--- src/rtl/acu_sequencer.sv ---
`timescale 1ns/1ps
// Instruction sequencer for an accumulator unit: accepts one instruction at a time,
// performs at most one memory access, then retires it with an accumulator write-back.
//
// state  | meaning
// IDLE   | instr_ready high, waiting for an instruction
// MEM_RD | read request outstanding at arg, timeout counter running
// MEM_WR | write request of sampled acc to arg, timeout counter running
// WB     | one-cycle retire: done, optional acu_ce, err on illegal/timeout
module acu_sequencer #(
   parameter int SIZE    = 8,
   parameter int TIMEOUT = 15
) (
   input  logic            clk,
   input  logic            rstn,
   input  logic            instr_valid,
   output logic            instr_ready,
   input  logic [3:0]      instr_op,
   input  logic [SIZE-1:0] instr_arg,
   input  logic [SIZE-1:0] acc_val,
   output logic            acu_ce,
   output logic [SIZE-1:0] acu_din,
   output logic            mem_req,
   output logic            mem_we,
   output logic [SIZE-1:0] mem_addr,
   output logic [SIZE-1:0] mem_wdata,
   input  logic [SIZE-1:0] mem_rdata,
   input  logic            mem_ack,
   output logic            done,
   output logic            err
);

   localparam int              CW       = (TIMEOUT > 1) ? $clog2(TIMEOUT + 1) : 1;
   localparam logic [CW-1:0]   TMO_LOAD = CW'(TIMEOUT - 1);

   localparam logic [3:0] OP_NOP = 4'd0;
   localparam logic [3:0] OP_LDI = 4'd1;
   localparam logic [3:0] OP_LD  = 4'd2;
   localparam logic [3:0] OP_ST  = 4'd3;
   localparam logic [3:0] OP_ADD = 4'd4;
   localparam logic [3:0] OP_SUB = 4'd5;
   localparam logic [3:0] OP_AND = 4'd6;
   localparam logic [3:0] OP_OR  = 4'd7;

   typedef enum logic [1:0] {
      IDLE   = 2'd0,
      MEM_RD = 2'd1,
      MEM_WR = 2'd2,
      WB     = 2'd3
   } state_t;

   state_t          state_q, state_d;
   logic [3:0]      op_q;
   logic [SIZE-1:0] arg_q;
   logic [SIZE-1:0] acc_q;
   logic [SIZE-1:0] rdata_q;
   logic            tmo_q;
   logic [CW-1:0]   cnt_q;
   logic            accept;
   logic            writes_acc;
   logic            illegal;
   logic [SIZE-1:0] result;

   assign accept  = instr_valid & instr_ready;
   assign illegal = op_q[3];

   always_comb begin
      writes_acc = 1'b0;
      result     = '0;
      case (op_q)
         OP_LDI: begin writes_acc = 1'b1; result = arg_q;             end
         OP_LD:  begin writes_acc = 1'b1; result = rdata_q;           end
         OP_ADD: begin writes_acc = 1'b1; result = acc_q + rdata_q;   end
         OP_SUB: begin writes_acc = 1'b1; result = acc_q - rdata_q;   end
         OP_AND: begin writes_acc = 1'b1; result = acc_q & rdata_q;   end
         OP_OR:  begin writes_acc = 1'b1; result = acc_q | rdata_q;   end
         default: begin writes_acc = 1'b0; result = '0;               end
      endcase
   end

   always_ff @(posedge clk or negedge rstn) begin
      if (!rstn) begin
         state_q <= IDLE;
      end else begin
         state_q <= state_d;
      end
   end

   // All outputs decode from state so that reset (state forced to IDLE) silences them at once.
   always_comb begin
      state_d     = state_q;
      instr_ready = 1'b0;
      mem_req     = 1'b0;
      mem_we      = 1'b0;
      mem_addr    = '0;
      mem_wdata   = '0;
      done        = 1'b0;
      err         = 1'b0;
      acu_ce      = 1'b0;
      acu_din     = '0;
      case (state_q)
         IDLE: begin
            instr_ready = rstn;
            if (accept) begin
               case (instr_op)
                  OP_LD, OP_ADD, OP_SUB, OP_AND, OP_OR: state_d = MEM_RD;
                  OP_ST:                                state_d = MEM_WR;
                  default:                              state_d = WB;
               endcase
            end
         end
         MEM_RD: begin
            mem_req  = 1'b1;
            mem_addr = arg_q;
            if (mem_ack || (cnt_q == '0)) begin
               state_d = WB;
            end
         end
         MEM_WR: begin
            mem_req   = 1'b1;
            mem_we    = 1'b1;
            mem_addr  = arg_q;
            mem_wdata = acc_q;
            if (mem_ack || (cnt_q == '0)) begin
               state_d = WB;
            end
         end
         WB: begin
            done    = 1'b1;
            err     = illegal | tmo_q;
            acu_ce  = writes_acc & ~tmo_q;
            acu_din = (writes_acc & ~tmo_q) ? result : '0;
            state_d = IDLE;
         end
         default: state_d = IDLE;
      endcase
   end

   // Timeout is a down-counter; an ack in the terminal-count cycle wins over expiry.
   always_ff @(posedge clk or negedge rstn) begin
      if (!rstn) begin
         op_q    <= OP_NOP;
         arg_q   <= '0;
         acc_q   <= '0;
         rdata_q <= '0;
         tmo_q   <= 1'b0;
         cnt_q   <= '0;
      end else if (accept) begin
         op_q    <= instr_op;
         arg_q   <= instr_arg;
         acc_q   <= acc_val;
         tmo_q   <= 1'b0;
         cnt_q   <= TMO_LOAD;
      end else if (mem_req) begin
         if (mem_ack) begin
            rdata_q <= mem_rdata;
         end else if (cnt_q == '0) begin
            tmo_q <= 1'b1;
         end else begin
            cnt_q <= cnt_q - CW'(1);
         end
      end
   end

endmodule

--- config.mk ---
export PLATFORM = asap7
export DESIGN_NAME = acu_sequencer
export DESIGN_NICKNAME = d
export VERILOG_FILES = /design/src/rtl/acu_sequencer.sv
export SDC_FILE = /design/constraint.sdc
export NUM_CORES = 1
export LEC_CHECK = 0
export BUFFER_PORTS_ARGS = -buffer_cell BUFx4_ASAP7_75t_R
export CAP_MARGIN = 20
export CORE_UTILIZATION = 60
export CORNER = BC
export CTS_CLUSTER_SIZE = 16
export DETAILED_ROUTE_END_ITERATION = 7
export GPL_ROUTABILITY_DRIVEN = 0
export MAX_ROUTING_LAYER = M5
export PLACE_DENSITY = 0.89
export SLEW_MARGIN = 20
export SYNTH_ARGS = -nofsm -noshare
export SYNTH_HDL_FRONTEND = slang
export SYNTH_SLANG_ARGS = --single-unit
--- constraint.sdc ---
# times in ps, capacitances in fF
create_clock -name clk -period 726 [get_ports clk]
set_input_delay 145.2 -clock clk [delete_from_list [all_inputs] [get_ports clk]]
set_output_delay 145.2 -clock clk [all_outputs]
set_load 2 [all_outputs]
==> impl_metrics.toml, run 1 <==
[grt]
gr-usage-all-layers_pct = 13.5
grt_pass1_vias = 3033
grt_pass1_wl_microns = 1360
grt_overflow = 0
grt_max_degree = 37

[drt]
drc_errors = 0
ant_nets = 0
wl_per_cell_microns = 1.85
drt_iter0_markers = 71
vias_per_cell = 6.96
routed_wl_microns = 839
routed-via-count = 3161
firstDrtPassIters = 4

[clocking]
htree_levels = 2
numCtsBuffers = 5
hold_buffers = 0
root_buffer = "BUFx2"
cts_sinks = 35
clkLatencyLatePin_ps = 39
cts_setup_buffers = 0
cts_tree = "done"
clk_pin_slew_ps = 25
cts_buffer_depth = 2
cts-resized-gates = 0

[place]
portBuffers = 61
hpwl_microns = 674
placed_area_sq_um = 48.3

[floorplan]
core_sq_um = 66.0
die_area_sq_um = 105
dieHeight_microns = 10.2
fp-row-count = 30
initial_core_util_pct = 61.6
io_pins = 62
die_w_microns = 10.2

[timing]
worst_pin_slew_ps = 101
setup-violations-final = 0
slew_viol_final = 0
timing.fmax_mhz = 1870
skew_ps = 4.21
rsz0062_at_grt = "no"
final_hold_viol_count = 0
finalCriticalPeriod_ps = 536
setup_tns_ps = 0
relSlewSlack_pct = 68.6
period_share_pct = 73.9

[flow_run]
maxCapViolations = 0

[layout]
multi_input_area_sq_um = 24.5
antenna_cells = 0
drive_gt1_share_pct = 31.0
nFillCells = 359
seq_area_sq_um = 13.3
stdcell_area_sq_um = 49.1
syn_to_final_growth_pct = 20.8
layout.nets = 427

[yosys]
syn-cell-area_sq_um = 40.7
synth.distinct_cells = 38
ys_async_sr_fraction_pct = 100
ys.flop_type = "DFFASRHQNx1"
synth_seq_cells = 35
syn_avg_cell_area_sq_um = 0.130
ys_seq_area_share_pct = 32.6
yosys_warnings = 1
synthCells = 313

[pwr]
leakagePower_nw = 26.2
peakVddDrop_uv = 2910
fin_total_pwr_uw = 765
powerDensity_mw_per_mm2 = 15600

[setup_path]
arrival_ps = 391
crit_fanout = 15
crit_chain = "NOR2x2 -> AO21x1 -> XNOR2x2 -> FAx1 -> INVx1 -> AOI221x1 -> AO22x1 -> AOI21x1 -> NOR3x1 -> OR3x1 -> AO32x1 -> BUFx4"
worst-setup-path-type = "reg -> out"
reg2reg_slack_ps = 425
crit_slowest_cell = "DFFASRHQNx1"
required_ps = 581
rr_worst_depth = 6
critPathLaunchType = "register"
cpPeakStageDelay_ps = 83
critPathCaptureType = "output pin"

[status]
status = "finished, final reports clean"

[min_path]
min_delay_path_depth = 1
hp-class = "reg -> reg"
-- power breakdown --
| part | internal, mW | total (mW) | switching, mW |
|---|---|---|---|
| Combinational | 0.272 | 0.511 | 0.239 |
| Sequential | 0.125 | 0.204 | 0.0788 |
| Clock | 0.0255 | 0.0502 | 0.0247 |
-- cell families after synthesis --
group	synth area share [%]
and+or+nand+nor	24.8
AOI/OAI and AO/OA	27.6
buffers and inverters	7.10
DFF	32.6
xor gates and xnor gates	6.74
adders and majority gates	1.00
other	0.108
-- routing by layer --
layer / global-route usage (%) / vias to the layer above / wire length [microns]
M7: - / - / 0
M1: - / 1198 / -
M6: - / 0 / 0
M5: 3.29 / 0 / 37
M3: 21.6 / 233 / 432
M4: 3.13 / 40 / 91
M2: 22.3 / 1690 / 279
-- final timing paths --
check / from / endpoint
min reg2reg: cnt_q[3] / cnt_q[3]
min in group asynchronous: rstn / rdata_q[5]
min: cnt_q[3] / cnt_q[3]
max in group asynchronous: rstn / acc_q[2]
max reg2reg: state_q[0] / state_q[1]
max: op_q[0] / acu_din[6]
-- stage by stage --
step / setup slack (ps) / instances / util, % / hold slack (ps)
6_report: 190 / 454 / 74.4 / 41.1
2_1_floorplan: 288 / 347 / - / 39.3
3_5_place_dp: 240 / 446 / 73.1 / 41.4
4_1_cts: 193 / 454 / 74.4 / 41.4
3_3_place_gp: 247 / 446 / 73.1 / 41.0
5_1_grt: 178 / 454 / 74.4 / 42.6
-- registers in the layout (all words and copies together) (netlist names) --
register	count
arg_q	8
state_q	2
tmo_q	1
cnt_q	4
op_q	4
rdata_q	8
acc_q	8
-- worst max-delay path: cells and delay by family (launching register included) --
kind	cells	cell delay [ps]
compound gates	5	96
xor+xnor	1	23
fa+ha+maj	1	25
buf+inv	2	43
flops	1	83
simple gates	3	78
-- cells in the final DEF, fill, tap and decap left out, types with 4 or more instances in the layout --
| cell type | netlist | routed |
|---|---|---|
| TIEHIx1 | 1 | 35 |
| OR3x1 | 8 | 8 |
| BUFx2 | 16 | 5 |
| OAI22x1 | 4 | 4 |
| OA21x2 | 14 | 14 |
| AO21x1 | 55 | 55 |
| INVx1 | 24 | 24 |
| BUFx4 | 0 | 61 |
| NOR2x1 | 41 | 41 |
| OAI21x1 | 4 | 4 |
| AOI21x1 | 6 | 6 |
| NAND2x1 | 16 | 16 |
| AND3x1 | 19 | 19 |
| XNOR2x2 | 13 | 13 |
| AND2x2 | 7 | 7 |
| DFFASRHQNx1 | 35 | 35 |
-- cell usage after synthesis (3+ instances only) --
cell / instances / share of area [%]
AO21x1: 55 / 12
NOR2x1: 41 / 8.8
DFFASRHQNx1: 35 / 33
INVx1: 24 / 2.6
AND3x1: 19 / 4.1
BUFx2: 16 / 2.9
NAND2x1: 16 / 3.4
OA21x2: 14 / 3.5
XNOR2x2: 13 / 5.1
OR3x1: 8 / 1.7
AND2x2: 7 / 1.5
AOI21x1: 6 / 1.7
OAI21x1: 4 / 1.1
OAI22x1: 4 / 1.4
AND2x4: 3 / 1.1
AND4x1: 3 / 0.75
AO221x1: 3 / 1.1
AO22x1: 3 / 0.97
AO32x1: 3 / 0.86
AOI211x1: 3 / 1.3
BUFx3: 3 / 0.65
NOR3x1: 3 / 1.2
OA211x2: 3 / 0.86
OA222x2: 3 / 1.3
OR2x2: 3 / 0.65
XOR2x2: 3 / 1.2
-- area by class of cell --
| class | count | share of cell area (%) |
|---|---|---|
| tap | 60 | 3.56 |
| clock inverter | 1 | 0.148 |
| inverter | 24 | 2.14 |
| clock buffer | 7 | 1.57 |
| multi-input combinational | 231 | 49.8 |
| sequential | 35 | 27.0 |
| tie | 35 | 3.12 |
| timing repair buffer | 61 | 12.7 |
No activity file was read; power rests on OpenSTA's default activity.
==> run 2: changes to the inputs <==
CORE_UTILIZATION = 51   (was 60)
PLACE_DENSITY = 0.81   (was 0.89)
clock period = 493 ps   (was 726 ps; I/O delays follow)
==> impl_metrics.toml, run 2 (synthesis results as in run 1) <==
[layout]
stdcell_area_sq_um = 49.3
reg_top3 = "acc_q: 8 flops, arg_q: 8 flops, rdata_q: 8 flops"
final_common_cell = "BUFx4"
drive_gt1_share_pct = 31.1
final_cell_mix = "BUFx4 (61), AO21x1 (55), NOR2x1 (41), DFFASRHQNx1 (35), TIEHIx1 (35)"
layout.nets = 428
syn_to_final_growth_pct = 21.3
antenna_cells = 0

[setup_path]
worst-setup-path-type = "reg -> out"
crit_fanout = 12
critPathLaunchType = "register"
arrival_ps = 355
required_ps = 394
critPathCaptureType = "output pin"

[clocking]
cts_tree = "done"
clk_pin_slew_ps = 25
cts_buffer_depth = 2
cts-resized-gates = 0
hold_buffers = 0
htree_levels = 2
numCtsBuffers = 5
clkLatencyLatePin_ps = 39
cts_sinks = 35
cts_setup_buffers = 0
root_buffer = "BUFx2"

[floorplan]
dieHeight_microns = 10.9
fp-row-count = 32
die_area_sq_um = 119
core_sq_um = 76.5
initial_core_util_pct = 53.1
io_pins = 62
die_w_microns = 10.9

[timing]
finalCriticalPeriod_ps = 454
timing.fmax_mhz = 2200
rsz0062_at_grt = "no"
worst_pin_slew_ps = 108
period_share_pct = 92.0
setup_tns_ps = 0
setup-violations-final = 0
relSlewSlack_pct = 66.4
final_hold_viol_count = 0
skew_ps = 3.51
slew_viol_final = 0

[grt]
grt_max_degree = 37
grt_pass1_wl_microns = 1350
grt_overflow = 0
gr-usage-all-layers_pct = 11.0
grt_pass1_vias = 2969

[drt]
firstDrtPassIters = 4
wl_per_cell_microns = 1.76
wl_m4_microns = 70
routed-via-count = 3098
vias_per_cell = 6.75
drt_iter0_markers = 41
m3_length_microns = 408
routed_wl_microns = 808
drc_errors = 0
ant_nets = 0
m2_length_microns = 301

[place]
hpwl_microns = 647
portBuffers = 61
placed_area_sq_um = 48.5

[flow_run]
maxCapViolations = 0

[pwr]
leakagePower_nw = 26.3
peakVddDrop_uv = 4610
powerDensity_mw_per_mm2 = 22600

[min_path]
hp-class = "reg -> reg"

[status]
status = "finished, final reports clean"
[run 2: layout make-up]
type | count | area, sq um
clock buffers | 7 | 0.773
inverters | 24 | 1.05
multi-input cells | 231 | 24.5
repair buffers | 62 | 6.31
flip-flops and latches | 35 | 13.3
well taps | 64 | 1.87
tie cells | 35 | 1.53
clock inverters | 1 | 0.0729
fillers | 429 | 27.2
[run 2: worst max-delay path, cell delays in order, from the launching register on]
cell         delay, ps
DFFASRHQNx1         62
AND2x4              28
AO21x1              19
XNOR2x2             23
FAx1                24
INVx1               23
AOI221x1            13
AO22x1              23
AOI21x1             16
NOR3x1              20
OR3x1               22
AO32x1              21
BUFx4               19
[run 2: routing by layer]
layer  vias to the layer above  GRT usage, %  part of all wire (%)
M3                         199          17.8                    50
M1                        1202             -                     -
M5                           0          2.55                   3.3
M6                           0             -                     0
M2                        1660          18.9                    37
M4                          37          1.86                   8.7
M7                           -             -                     0
[run 2: report_power, final]
group	switching, mW	internal, mW	leakage (nW)	total, mW
clock	0.0367	0.0375	0.647	0.0741
combinational	0.351	0.401	21.6	0.752
sequential	0.107	0.184	4.05	0.291
total	0.494	0.623	26.3	1.12
[run 2: final timing paths]
path	from	to	slack, ps	depth (start not counted)
worst max-delay path	op_q[1]	acu_din[6]	39	12
worst min-delay path	cnt_q[3]	cnt_q[3]	43	1
worst max register to register	state_q[0]	state_q[0]	195	6
worst min register to register	cnt_q[3]	cnt_q[3]	43	1
max in group asynchronous	rstn	arg_q[5]	405	1
min in group asynchronous	rstn	rdata_q[2]	69	1
[run 2: metrics by stage]
| stage | std cells | power [mW] | hold slack, ps | worst slack [ps] | util [%] |
|---|---|---|---|---|---|
| 3_5_place_dp | 451 | 1.05 | 42.0 | 86.9 | 63.4 |
| 6_report | 459 | 1.12 | 42.9 | 39.4 | 64.5 |
| 4_1_cts | 459 | 1.12 | 42.5 | 40.7 | 64.5 |
| 2_1_floorplan | 347 | 0.938 | 39.3 | 102 | - |
| 5_1_grt | 459 | 1.16 | 44.4 | 26.1 | 64.5 |
| 3_3_place_gp | 451 | 1.04 | 41.4 | 91.7 | 63.4 |
